## src/rtl/game_ctrl_pkg.sv

```systemverilog
// Shared definitions for the Pac-Man game controller: state encodings,
// playfield sizes and a pellet population counter.
package game_ctrl_pkg;

    localparam int NUM_BLOCKS = 44;
    localparam int NUM_FRUIT  = 3;
    localparam int SCORE_W    = $clog2(NUM_BLOCKS + 1);

    localparam logic [NUM_BLOCKS-1:0] ALL_BLOCKS = '1;
    localparam logic [NUM_FRUIT-1:0]  ALL_FRUIT  = '1;

    typedef enum logic [2:0] {
        IDLE      = 3'd0,
        PLAY      = 3'd1,
        POWER     = 3'd2,
        PAC_WIN   = 3'd3,
        GHOST_WIN = 3'd4
    } gameState_t;

    // Several pellets can vanish on the same edge, so the score step is a popcount.
    function automatic logic [SCORE_W-1:0] countOnes(input logic [NUM_BLOCKS-1:0] bits);
        logic [SCORE_W-1:0] total;
        total = '0;
        for (int i = 0; i < NUM_BLOCKS; i++) begin
            total = total + {{(SCORE_W-1){1'b0}}, bits[i]};
        end
        return total;
    endfunction

endpackage

```

## src/rtl/fruit_respawn.sv

```systemverilog
// One fruit's presence flag plus the countdown that brings it back after it
// has been eaten by either Pac-Man or a ghost.
module fruit_respawn
    import game_ctrl_pkg::*;
#(
    parameter int RESPAWN_TICKS = 600
) (
    input  logic clk,
    input  logic rst,
    input  logic tick,
    input  logic run,
    input  logic rearm,
    input  logic hit,
    output logic present
);

    localparam int RESPAWN_W = $clog2(RESPAWN_TICKS + 1);

    logic [RESPAWN_W-1:0] respawnCount;

    // The counter only runs during live play, so a finished round freezes it.
    always_ff @(posedge clk or negedge rst) begin
        if (!rst) begin
            present      <= 1'b1;
            respawnCount <= '0;
        end else if (rearm) begin
            present      <= 1'b1;
            respawnCount <= '0;
        end else if (run) begin
            if (present && hit) begin
                present      <= 1'b0;
                respawnCount <= RESPAWN_W'(RESPAWN_TICKS);
            end else if (tick && (respawnCount != '0)) begin
                respawnCount <= respawnCount - RESPAWN_W'(1);
                if (respawnCount == RESPAWN_W'(1)) begin
                    present <= 1'b1;
                end
            end
        end
    end

endmodule

```

## src/rtl/game_ctrl.sv

```systemverilog
// Round controller for the Pac-Man game: tracks pellets, fruit, score, the
// power-up timer and the win/lose state machine.
module game_ctrl
    import game_ctrl_pkg::*;
#(
    parameter int POWER_TICKS   = 300,
    parameter int RESPAWN_TICKS = 600
) (
    input  logic                  collClk,
    input  logic                  rst,
    input  logic                  start,
    input  logic                  tick,
    input  logic [NUM_BLOCKS-1:0] collision,
    input  logic [NUM_FRUIT-1:0]  fruitCollisionPacman,
    input  logic [NUM_FRUIT-1:0]  fruitCollisionGhost,
    input  logic                  PlayerCollision,
    output logic [NUM_BLOCKS-1:0] blockEn,
    output logic [NUM_FRUIT-1:0]  fruitEn,
    output logic [SCORE_W-1:0]    score,
    output logic                  power,
    output logic [2:0]            state,
    output logic                  pacWin,
    output logic                  ghostWin,
    output logic                  rstPos
);

    localparam int POWER_W = $clog2(POWER_TICKS + 1);

    gameState_t             currentState;
    gameState_t             nextState;
    logic [NUM_BLOCKS-1:0]  eaten;
    logic [NUM_BLOCKS-1:0]  blockEnNext;
    logic [SCORE_W-1:0]     scoreNext;
    logic [POWER_W-1:0]     powerTimer;
    logic [POWER_W-1:0]     powerTimerNext;
    logic                   running;
    logic                   rearm;
    logic                   pacFruitHit;
    logic                   allEaten;

    // Collisions only count while a round is live; IDLE and a restart from a
    // finished round both restore the full board.
    assign running     = (currentState == PLAY) || (currentState == POWER);
    assign rearm       = (currentState == IDLE) ||
                         (((currentState == PAC_WIN) || (currentState == GHOST_WIN)) && start);
    assign eaten       = running ? (collision & blockEn) : '0;
    assign pacFruitHit = running && (|(fruitCollisionPacman & fruitEn));
    assign allEaten    = ~|(blockEn & ~eaten);

    always_comb begin
        nextState = currentState;
        case (currentState)
            IDLE: begin
                if (start) nextState = PLAY;
            end
            PLAY: begin
                if (PlayerCollision)  nextState = GHOST_WIN;
                else if (allEaten)    nextState = PAC_WIN;
                else if (pacFruitHit) nextState = POWER;
            end
            POWER: begin
                if (PlayerCollision || allEaten) begin
                    nextState = PAC_WIN;
                end else if (!pacFruitHit && tick && (powerTimer == POWER_W'(1))) begin
                    nextState = PLAY;
                end
            end
            PAC_WIN, GHOST_WIN: begin
                if (start) nextState = IDLE;
            end
            default: nextState = IDLE;
        endcase
    end

    // A fresh fruit hit always wins over the countdown, so staying powered
    // up never expires on the same edge as a reload.
    always_comb begin
        blockEnNext    = blockEn;
        scoreNext      = score;
        powerTimerNext = powerTimer;
        if (rearm) begin
            blockEnNext    = ALL_BLOCKS;
            scoreNext      = '0;
            powerTimerNext = '0;
        end else if (running) begin
            blockEnNext = blockEn & ~eaten;
            scoreNext   = score + countOnes(eaten);
            if ((nextState == POWER) && pacFruitHit) begin
                powerTimerNext = POWER_W'(POWER_TICKS);
            end else if ((currentState == POWER) && tick && (powerTimer != '0)) begin
                powerTimerNext = powerTimer - POWER_W'(1);
            end
        end
    end

    always_ff @(posedge collClk or negedge rst) begin
        if (!rst) begin
            currentState <= IDLE;
            blockEn      <= ALL_BLOCKS;
            score        <= '0;
            powerTimer   <= '0;
            rstPos       <= 1'b0;
        end else begin
            currentState <= nextState;
            blockEn      <= blockEnNext;
            score        <= scoreNext;
            powerTimer   <= powerTimerNext;
            rstPos       <= (currentState == IDLE) && start;
        end
    end

    for (genvar j = 0; j < NUM_FRUIT; j++) begin : gFruit
        fruit_respawn #(
            .RESPAWN_TICKS(RESPAWN_TICKS)
        ) uFruit (
            .clk     (collClk),
            .rst     (rst),
            .tick    (tick),
            .run     (running),
            .rearm   (rearm),
            .hit     (fruitCollisionPacman[j] | fruitCollisionGhost[j]),
            .present (fruitEn[j])
        );
    end

    assign state    = currentState;
    assign power    = (currentState == POWER);
    assign pacWin   = (currentState == PAC_WIN);
    assign ghostWin = (currentState == GHOST_WIN);

endmodule

```

## config.mk

```make
export PLATFORM = ihp-sg13g2
export DESIGN_NAME = game_ctrl
export DESIGN_NICKNAME = d
export VERILOG_FILES = /design/src/rtl/game_ctrl_pkg.sv /design/src/rtl/fruit_respawn.sv /design/src/rtl/game_ctrl.sv
export SDC_FILE = /design/constraint.sdc
export NUM_CORES = 1
export LEC_CHECK = 0
export ABC_CLOCK_PERIOD_IN_PS = 4250
export BUFFER_PORTS_ARGS = -buffer_cell sg13g2_buf_2
export CAP_MARGIN = 30
export CELL_PAD_IN_SITES_DETAIL_PLACEMENT = 0
export CELL_PAD_IN_SITES_GLOBAL_PLACEMENT = 2
export CORE_UTILIZATION = 38
export CTS_BUF_LIST = sg13g2_buf_8
export DETAILED_ROUTE_END_ITERATION = 10
export GPL_ROUTABILITY_DRIVEN = 0
export GPL_TIMING_DRIVEN = 0
export PLACE_DENSITY_LB_ADDON = 0.1
export SLEW_MARGIN = 20
export SYNTH_ARGS = -nofsm -noshare
export SYNTH_HDL_FRONTEND = slang
export SYNTH_SLANG_ARGS = --single-unit
```

## constraint.sdc

```tcl
create_clock -name collClk -period 4.25 [get_ports collClk]
set_input_delay 0.425 -clock collClk [delete_from_list [all_inputs] [get_ports collClk]]
set_output_delay 0.425 -clock collClk [all_outputs]
set_load 0.1 [all_outputs]
```

==> flow_summary.toml, run 1 <==
[global_route]
grt_usage_pct = 9.298
grt-ovfl-total = 0
grt_first_pass_wirelength_um = 54030
antenna_found_initial = 0
grt_pass1_vias = 8025
grt_max_degree = 17

[min_path]
hold_path_depth = 2
holdPathEnd = "gFruit[2].uFruit.respawnCount[9]"
hp-class = "flip-flop to flip-flop"
worstHoldStart = "gFruit[2].uFruit.respawnCount[9]"

[synth]
synth_top_area_share_pct = 33.99
ys_warn_count = 1
synthCells = 1048
synthesis.area_mm2 = 0.01384
synth_cell_type_count = 35
seq_area_frac_synth_pct = 33.99
ys_ff_latch = 96
synth_fp_nets = 1103
synth_ff_type = "dfrbpq_1"
avgSynthCellArea_um2 = 13.20
synthTopCellsByArea = "dfrbpq_1 (34%), xnor2_1 (7.4%), o21ai_1 (6.5%)"
synth_common_cells = "nor2_1 (114), nand2_1 (99), o21ai_1 (99)"
synth_top_area_cell = "dfrbpq_1"
yosysMostFrequentCell = "nor2_1"

[critical_path]
crit_type = "flip-flop to flip-flop"
required_ns = 4.36
r2r-start = "state[0]"
crit_arrival_ns = 4.00
crit_path_end_kind = "flip-flop"
regToRegSetupSlack_ns = 0.36
startpoint_type = "flip-flop"
path_max_fanout = 8
regToRegEndpoint = "score[5]"
rr_worst_depth = 24

[floorplanning]
start_util_pct = 38.42
io_pins = 115
die_area_mm2 = 0.05099
fp-row-count = 50
die_w_um = 225.8
die_y_um = 225.8
taps = 0
core_mm2 = 0.03602

[sta]
finalClockSkew_ns = 0.008549
drv_fanout = 1
finalCriticalPeriod_ns = 3.889
fmax_ghz = 0.2571
finalMaxSlewViolations = 0
slew_headroom_pct = 84.62
fin_crit_sh_pct = 91.51
grt_setup_unrepaired = "no"
worst_slack_ns = 0.3608
setup_viol = 0
finalHoldViolations = 0
worstMarginPinSlew_ns = 0.3856

[pwr]
peakVddDrop_uv = 11430
p_per_area_mw_per_mm2 = 420.8
p_leak_nw = 1327

[place]
hpwl_um = 29670
port_buffers = 113
placed_area_mm2 = 0.01515
place_ws_ns = -0.2290

[cells_and_area]
seqCellArea_mm2 = 0.004703
layout-drive-gt1-share_pct = 14.54
final_util_pct = 43.45
syn_to_final_growth_pct = 13.09
nFillCells = 2329
diodes = 0
nets = 1281
multiInputGateArea_mm2 = 0.008236
fin_area_mm2 = 0.01565

[clocking]
cts_root_buf = "buf_8"
numCtsBuffers = 17
clk_pin_slew_worst_paths_ns = 0.03
clk_latency_ns = 0.24
htreeDepth = 4
ctsHoldBuffers = 0
clock_path_buffers = 2
clock-sinks = 96
cts_tree = "done"

[route]
drt-initial-drc-count = 286
routedLengthmetal2_um = 17280
highest_layer = "Metal4"
dr_total_vias = 7612
routed-wl-metal4_um = 682
wl_metal3_um = 17730
drtAntennaViolNets = 0
wl_um = 35690
drc = 0
drt-wirelength-per-cell_um = 29.16
drt_pre_antenna_iters = 4
vias_per_cell = 6.219

[job]
maxCapViolCount = 0

[run_status]
violations = "fanout limit"
status = "finished, violations left"
## metal layers
metal / up-vias / track usage (%)
Metal1: 4002 / -
Metal2: 3543 / 20.55
Metal3: 67 / 16.85
Metal4: 0 / 0.07719
Metal5: - / 0
## kinds of logic after synthesis
group / count (synthesis) / synth area share (%)
simple gates: 453 / 28.43
compound gates: 254 / 18.14
buf+inv: 131 / 6.740
flops: 96 / 33.99
xor+xnor: 89 / 9.337
mux: 25 / 3.357
## layout by cell type (no fill, tap or decap), drive strengths merged, types with 19 or more instances in the layout
master	synthesis	layout
mux2	25	25
a21o	21	21
xnor2	71	71
a21oi	98	98
nand2	100	100
inv	71	71
and2	19	19
nand4	22	22
nand3	34	34
nor2b	43	43
dfrbpq	96	96
o21ai	99	99
nor3	21	21
or2	19	19
buf	60	236
nand2b	32	32
nor2	115	115
nor4	24	24
## power breakdown
part | switching (W) | total (W) | internal, W
registers | 0.000107 | 0.00171 | 0.00160
clock network | 0.000232 | 0.000525 | 0.000291
logic | 0.00275 | 0.00435 | 0.00160
## timing repair
item	CTS	global route
gates resized for setup	7	4
setup buffers	0	6
pin swaps	0	2
endpoints found under the setup margin	7	11
## stage by stage
step / setup TNS [ns] / std cells / hold WS, ns / power [W]
after floorplan: 0 / 1048 / 0.2698 / 0.004991
after global placement: 0 / 1161 / 0.2827 / 0.005947
after detailed placement: -1.118 / 1201 / 0.2858 / 0.006037
after CTS: 0 / 1218 / 0.2960 / 0.006589
after global routing: 0 / 1224 / 0.3050 / 0.007125
final: 0 / 1224 / 0.2953 / 0.006584
## flip-flops by register name, indices dropped and copies added, names as in the netlist
register	flops
state	3
gFruit.uFruit.present	3
rstPos	1
score	6
powerTimer	9
blockEn	44
gFruit.uFruit.respawnCount	30
## layout make-up
cell class                 count  share of cell area, %
sequential                    96                  30.06
multi-input combinational    821                  52.63
buffer                        60                  3.490
clock buffer                  17                  2.563
inverter                      71                  2.470
timing repair buffer         159                  8.789
## worst max-delay path, stage by stage (launching register included)
cell and delay, ns:
dfrbpq_1 0.18, buf_2 0.11, xor2_1 0.11, buf_2 0.11
and2_1 0.09, buf_1 0.10, buf_2 0.12, buf_1 0.17
nand4_1 0.12, mux2_2 0.16, nand4_1 0.07, xnor2_1 0.27
xnor2_1 0.22, xnor2_1 0.14, xnor2_1 0.21, a21o_1 0.21
buf_4 0.13, a221oi_1 0.07, or4_1 0.25, o21ai_1 0.23
nand4_1 0.16, a221oi_1 0.23, xnor2_1 0.14, a21oi_1 0.09
o21ai_1 0.09
## worst max-delay path by stage
stage               endpoint  slack (ns)     startpoint  depth (start not counted)
2_1_floorplan       score[5]        0.79       state[1]                         22
3_3_place_gp        score[5]        0.04  collision[32]                         20
3_5_place_dp   powerTimer[7]       -0.23       state[1]                         26
4_1_cts        powerTimer[7]        0.02       state[0]                         26
5_1_grt        powerTimer[0]        0.02       state[0]                         26
6_report            score[5]        0.36       state[0]                         24
No activity file was read; power rests on OpenSTA's default activity.
==> run 2, diff against run 1 <==
--- a/config.mk
+++ b/config.mk
@@ -5,18 +5,18 @@
 export SDC_FILE = /design/constraint.sdc
 export NUM_CORES = 1
 export LEC_CHECK = 0
-export ABC_CLOCK_PERIOD_IN_PS = 4250
+export ABC_CLOCK_PERIOD_IN_PS = 3760
 export BUFFER_PORTS_ARGS = -buffer_cell sg13g2_buf_2
 export CAP_MARGIN = 30
 export CELL_PAD_IN_SITES_DETAIL_PLACEMENT = 0
 export CELL_PAD_IN_SITES_GLOBAL_PLACEMENT = 2
+export CORE_ASPECT_RATIO = 1.2
 export CORE_UTILIZATION = 38
 export CTS_BUF_LIST = sg13g2_buf_8
 export DETAILED_ROUTE_END_ITERATION = 10
 export GPL_ROUTABILITY_DRIVEN = 0
 export GPL_TIMING_DRIVEN = 0
 export PLACE_DENSITY_LB_ADDON = 0.1
-export SLEW_MARGIN = 20
 export SYNTH_ARGS = -nofsm -noshare
 export SYNTH_HDL_FRONTEND = slang
 export SYNTH_SLANG_ARGS = --single-unit
==> constraint.sdc (replaced) <==
create_clock -name collClk -period 3.76 [get_ports collClk]
set_input_delay 0.376 -clock collClk [delete_from_list [all_inputs] [get_ports collClk]]
set_output_delay 0.376 -clock collClk [all_outputs]
set_load 0.1 [all_outputs]
==> run 2 against run 1 <==
Net effect: the run still ends with fanout limit unresolved; clock-buffer cell count unchanged; worst setup slack got worse by 0.13 ns; critical endpoint unchanged; register-to-register slack worse by 0.10 ns; die area up 0.11%; sequential share of layout area shrank 0.68 points; non-clock buffer count grew 27; combinational power grew 23%; sequential power increased by 13%.
==> flow_summary.toml, run 2 (synthesis gave the netlist of run 1 again) <==
[critical_path]
crit_type = "primary input to flip-flop"
cpPeakStageDelay_ns = 0.24
crit_chain = "buf_2 > nor2b_2 > xnor2_1 > xnor2_1 > xnor2_1 > xnor2_1 > xnor2_1 > xnor2_1 > mux2_1 > xnor2_1 > a21o_1 > buf_4 > a221oi_1 > or4_1 > o21ai_1 > nand4_1 > a221oi_1 > xnor2_1 > a21oi_1 > o21ai_1"
crit_path_end_kind = "flip-flop"
startpoint_type = "primary input"
required_ns = 3.87
crit_top_cell = "xnor2_1"
slowest_stage = "xnor2_1"
crit_arrival_ns = 3.64
path_max_fanout = 6

[sta]
finalCriticalPeriod_ns = 3.532
hold-worst-slack_ns = 0.2938
finalMaxSlewViolations = 0
worst_slack_ns = 0.2280
fmax_ghz = 0.2831
fin_crit_sh_pct = 93.94
drv_fanout = 1
finalHoldViolations = 0
worstMarginPinSlew_ns = 0.3675
setup_viol = 0
finalClockSkew_ns = 0.008245
slew_headroom_pct = 85.35

[clocking]
htreeDepth = 4
clk_pin_slew_worst_paths_ns = 0.04
cts_tree = "done"
clock_path_buffers = 2
clk_latency_ns = 0.24
numCtsBuffers = 17
cts_root_buf = "buf_8"
clock-sinks = 96

[route]
drt-wirelength-per-cell_um = 30.34
drc = 0
dr_total_vias = 7910
vias_per_cell = 6.323
drtAntennaViolNets = 0
wl_um = 37950
drt_pre_antenna_iters = 5
drt-initial-drc-count = 494

[pwr]
p_leak_nw = 1268
switching_share_pct = 46.86
p_per_area_mw_per_mm2 = 492.7
combPwrFrac_pct = 67.9
clockPowerShare_pct = 7.7
peakVddDrop_uv = 8982
p_switching_w = 0.003699
power_frac_seq_pct = 24.4
p_int_w = 0.004194

[floorplanning]
taps = 0
core_mm2 = 0.03547
die_w_um = 209.2
die_y_um = 244.0
fp-row-count = 54
start_util_pct = 39.01
io_pins = 115
die_area_mm2 = 0.05105

[global_route]
grt_first_pass_wirelength_um = 56240
antenna_found_initial = 0
grt-ovfl-total = 0
grt_pass1_vias = 7839
grt_max_degree = 17
grt_usage_pct = 9.946

[place]
placed_area_mm2 = 0.01514
place_ws_ns = -0.9075
hpwl_um = 30710
port_buffers = 113

[cells_and_area]
layout_common_cells = "buf_2 (136), nor2_1 (114), nand2_1 (99), o21ai_1 (99), a21oi_1 (95)"
largest_register_ff_count = 44
fin_area_mm2 = 0.01602
nets = 1308
layout-drive-gt1-share_pct = 16.31
final_util_pct = 45.17
final_common_cell = "buf_2"
syn_to_final_growth_pct = 15.77
reg_top3 = "blockEn: 44 flops, gFruit.uFruit.respawnCount: 30 flops, powerTimer: 9 flops"
regMostFlops = "blockEn"
diodes = 0

[run_status]
status = "finished, violations left"
violations = "fanout limit"

[job]
maxCapViolCount = 0

[min_path]
hp-class = "flip-flop to flip-flop"
==> run 2: worst max-delay path: cells and delay by family <==
family / cells / cell delay, ns
AOI/OAI and AO/OA: 6 / 0.80
and+or+nand+nor: 3 / 0.53
muxes: 1 / 0.22
xor gates and xnor gates: 8 / 1.51
buffers and inverters: 2 / 0.20
==> run 2: area by class of cell <==
| type | count | area (um2) |
|---|---|---|
| Inverter | 71 | 386.5 |
| Fill cell | 2307 | 19450 |
| Timing Repair Buffer | 187 | 1640 |
| Clock buffer | 17 | 401.0 |
| Sequential cell | 96 | 4707 |
| Multi-Input combinational cell | 821 | 8295 |
| Buffer | 59 | 589.7 |
==> run 2: final timing paths <==
check | slack [ns] | from | end | cells after the start
min | 0.29 | gFruit[1].uFruit.respawnCount[8] | gFruit[1].uFruit.respawnCount[8] | 2
max in group asynchronous | 2.33 | rst | gFruit[2].uFruit.respawnCount[6] | 5
min reg2reg | 0.29 | gFruit[1].uFruit.respawnCount[8] | gFruit[1].uFruit.respawnCount[8] | 2
max reg2reg | 0.26 | state[1] | score[5] | 24
min in group asynchronous | 0.60 | rst | blockEn[9] | 2
max | 0.23 | collision[14] | score[5] | 20
==> run 2: repair_timing <==
action | 4_1_cts | 5_1_grt
pin swaps | 8 | 30
resized for setup | 17 | 26
setup buffers | 8 | 27
endpoints found under the setup margin | 17 | 15
hold buffers | 0 | 0
==> run 2: power by group through the flow <==
| stage | Combinational (W) | Clock, W | Sequential, W |
|---|---|---|---|
| 6_report | 0.00536 | 0.000610 | 0.00193 |
| 5_1_grt | 0.00589 | 0.000666 | 0.00195 |
| 4_1_cts | 0.00514 | 0.000630 | 0.00192 |
| 3_5_place_dp | 0.00498 | 0 | 0.00194 |
| 3_3_place_gp | 0.00487 | 0 | 0.00194 |
| 2_1_floorplan | 0.00363 | 0 | 0.00201 |
==> run 2: layer usage <==
layer   wire, um  global-route usage (%)  vias up  part of all wire, %
Metal3     15940                   14.81      176                   42
Metal4      1561                  0.6453        0                  4.1
Metal2     20460                   25.77     3679                   54
Metal5         0                       0        -                    0
Metal1         -                       -     4055                    -
==> run 2: metrics by stage <==
| step | power, W | instances | TNS (ns) |
|---|---|---|---|
| 3_3_place_gp | 0.006807 | 1161 | -3.517 |
| 3_5_place_dp | 0.006920 | 1200 | -8.381 |
| 6_report | 0.007893 | 1251 | 0 |
| 4_1_cts | 0.007692 | 1225 | 0 |
| 5_1_grt | 0.008507 | 1251 | -0.01038 |
| 2_1_floorplan | 0.005641 | 1048 | 0 |
==> run 3, diff against run 2 <==
--- a/config.mk
+++ b/config.mk
@@ -5,13 +5,14 @@
 export SDC_FILE = /design/constraint.sdc
 export NUM_CORES = 1
 export LEC_CHECK = 0
+export ABC_AREA = 1
 export ABC_CLOCK_PERIOD_IN_PS = 3760
 export BUFFER_PORTS_ARGS = -buffer_cell sg13g2_buf_2
 export CAP_MARGIN = 30
 export CELL_PAD_IN_SITES_DETAIL_PLACEMENT = 0
 export CELL_PAD_IN_SITES_GLOBAL_PLACEMENT = 2
 export CORE_ASPECT_RATIO = 1.2
-export CORE_UTILIZATION = 38
+export CORE_UTILIZATION = 36
 export CTS_BUF_LIST = sg13g2_buf_8
 export DETAILED_ROUTE_END_ITERATION = 10
 export GPL_ROUTABILITY_DRIVEN = 0
==> run 3 against run 2 <==
Net effect: the run still ends with fanout limit unresolved; sequential share of layout area grew 3.2 points; final cell count shrank 5.0%; via count is 16% lower; register-to-register slack worse by 0.13 ns; flip-flop and latch count unchanged; area after synthesis decreased by 13%; non-clock buffer count fell by 17; fmax fell by 2.8%; worst hold slack worse by 0.00091 ns; utilization down 1.0 points; largest cell class unchanged.
==> flow_summary.toml, run 3 <==
[place]
port_buffers = 114
hpwl_um = 24830

[synth]
synth_top_area_cell = "dfrbpq_1"
synth_common_cells = "inv_1 (166), nor2_1 (137), nand3_1 (128)"
synth_compound_area_share_pct = 9.716
synth_ff_type = "dfrbpq_1"
synthCells = 963
seq_area_frac_synth_pct = 39.11
synthSimpleGateAreaFrac_pct = 34.28
yosys-mux-area-fraction_pct = 0
synth_comb_area_leader = "simple AND/OR/NAND/NOR gates"
ys_ff_latch = 96
synthesis.area_mm2 = 0.01203
yosysMostFrequentCell = "inv_1"
synth_top_area_share_pct = 39.11
ys_warn_count = 1
synth_cell_type_count = 33
synth_fp_nets = 1018
synthTopCellsByArea = "dfrbpq_1 (39%), nand3_1 (9.7%), nor2_1 (8.3%)"
avgSynthCellArea_um2 = 12.49
synth-xor-area-share_pct = 6.880

[clocking]
clock-sinks = 96
clk_latency_ns = 0.24
htreeDepth = 4
numCtsBuffers = 17
clk_pin_slew_worst_paths_ns = 0.04
cts_tree = "done"
ctsHoldBuffers = 0
clock_path_buffers = 2
cts_root_buf = "buf_8"

[sta]
setup_viol = 0
finalMaxSlewViolations = 0
worstMarginPinSlew_ns = 0.3043
finalHoldViolations = 0
grt_setup_unrepaired = "yes"
drv_fanout = 1
finalCriticalPeriod_ns = 3.634
finalClockSkew_ns = 0.005489
slew_headroom_pct = 87.86
setup_tns_ns = 0
fmax_ghz = 0.2752
fin_crit_sh_pct = 96.65

[critical_path]
path_max_fanout = 8
cpPeakStageDelay_ns = 0.22
startpoint_type = "flip-flop"
required_ns = 3.88
slowest_stage = "dfrbpq_2"
worst-path-buf-inv = 18
crit_arrival_ns = 3.75
crit_start = "state[0]"
crit_path_end_kind = "flip-flop"
regToRegSetupSlack_ns = 0.13
regToRegEndpoint = "score[1]"
crit_type = "flip-flop to flip-flop"
r2r-start = "state[0]"
critPathTopFamily = "simple AND/OR/NAND/NOR gates"
rr_worst_depth = 39

[route]
dr_total_vias = 6665
drtAntennaViolNets = 0
drc = 0
wl_um = 30580
drt_pre_antenna_iters = 4
vias_per_cell = 5.610
wl_metal3_um = 12980
routedLengthmetal2_um = 16980
drt-initial-drc-count = 298
drt-wirelength-per-cell_um = 25.74
routed-wl-metal4_um = 617

[floorplanning]
die_y_um = 235.2
taps = 0
die_area_mm2 = 0.04748
die_w_um = 201.8
core_mm2 = 0.03274
fp-row-count = 52
io_pins = 115
start_util_pct = 36.73

[cells_and_area]
final_common_cell = "inv_1"
layout-drive-gt1-share_pct = 15.49
reg_top3 = "blockEn: 44 flops, gFruit.uFruit.respawnCount: 30 flops, powerTimer: 9 flops"
layout_common_cells = "inv_1 (165), nor2_1 (135), nand3_1 (128)"
regMostFlops = "blockEn"
largest_register_ff_count = 44
diodes = 0
nets = 1245
syn_to_final_growth_pct = 20.13

[global_route]
grt_max_degree = 17
antenna_found_initial = 0
grt_usage_pct = 8.714
grt_first_pass_wirelength_um = 46250
grt-ovfl-total = 0
grt_pass1_vias = 6796

[min_path]
holdPathEnd = "gFruit[2].uFruit.respawnCount[7]"
worstHoldStart = "gFruit[2].uFruit.respawnCount[7]"
hp-class = "flip-flop to flip-flop"
hold_path_depth = 2

[job]
maxCapViolCount = 0

[run_status]
violations = "fanout limit"
status = "finished, violations left"
==> run 3: cell count changes in the layout (fill, tap and decap cells not counted), sizes merged, moves of 16 or more <==
cell    change
a221oi     -16
nand3      +94
nor2       +23
a21o       -18
buf        -17
a22oi      -17
inv        +98
mux2       -25
nand2b     -22
xnor2      -27
nor2b      -23
nand2      +38
o21ai      -36
a21oi      -42
==> run 3: worst max-delay path by stage <==
stage                     to  slack, ns  cells past startpoint
3_5_place_dp   powerTimer[5]      -1.02                     27
4_1_cts             score[5]      0.008                     41
5_1_grt             score[5]      -0.25                     38
6_report            score[1]       0.13                     39
2_1_floorplan       score[5]       0.36                     30
3_3_place_gp   powerTimer[8]       0.08                     21
==> run 3: cells by family (layout without fill, tap and decap cells) <==
kind of cell | Yosys count | count (layout)
DFF | 96 | 96
and+or+nand+nor | 495 | 495
xor gates and xnor gates | 57 | 57
AOI/OAI and AO/OA | 125 | 125
buffers and inverters | 190 | 415
==> run 3: worst min-delay path: stages (launching register included) <==
cell and delay, ns:
dfrbpq_1 0.18, o21ai_1 0.04, o21ai_1 0.04
==> run 3: area by class of cell <==
type                    instances  area, um2
clock buffers                  17      401.0
repair buffers                208       1896
inverters                     169      941.7
fillers                      2160      18290
plain buffers                  21      312.1
multi-input cells             677       6187
flip-flops and latches         96       4708
==> run 3: routing by layer <==
metal / vias to the layer above / track usage [%] / share of wire [%]
Metal1: 3607 / - / -
Metal2: 2965 / 22.64 / 56
Metal3: 93 / 13.24 / 42
Metal4: 0 / 0.1234 / 2.0
Metal5: - / 0 / 0
==> run 3: timing repair <==
| item | CTS | global route |
|---|---|---|
| hold endpoints to repair | 0 | 0 |
| pin swaps | 9 | 37 |
| cloned | 0 | 0 |
| resized for setup | 17 | 23 |
| setup buffers | 35 | 32 |
| setup endpoints to repair | 38 | 13 |
==> run 3: per-stage QoR <==
step	hold slack, ns	utilization [%]	area, um2	instances	worst slack, ns
after global routing	0.3112	44.13	14450	1188	-0.2483
after floorplan	0.2705	-	12030	963	0.3601
after CTS	0.2984	42.82	14020	1161	0.008477
after global placement	0.2836	39.89	13060	1077	0.08064
final	0.2929	44.13	14450	1188	0.1261
after detailed placement	0.2884	40.60	13290	1109	-1.024
Power of run 3 is left out: the tool's default activity adds up to more than one toggle a clock period on the data nets, which glitch-free logic cannot reach.
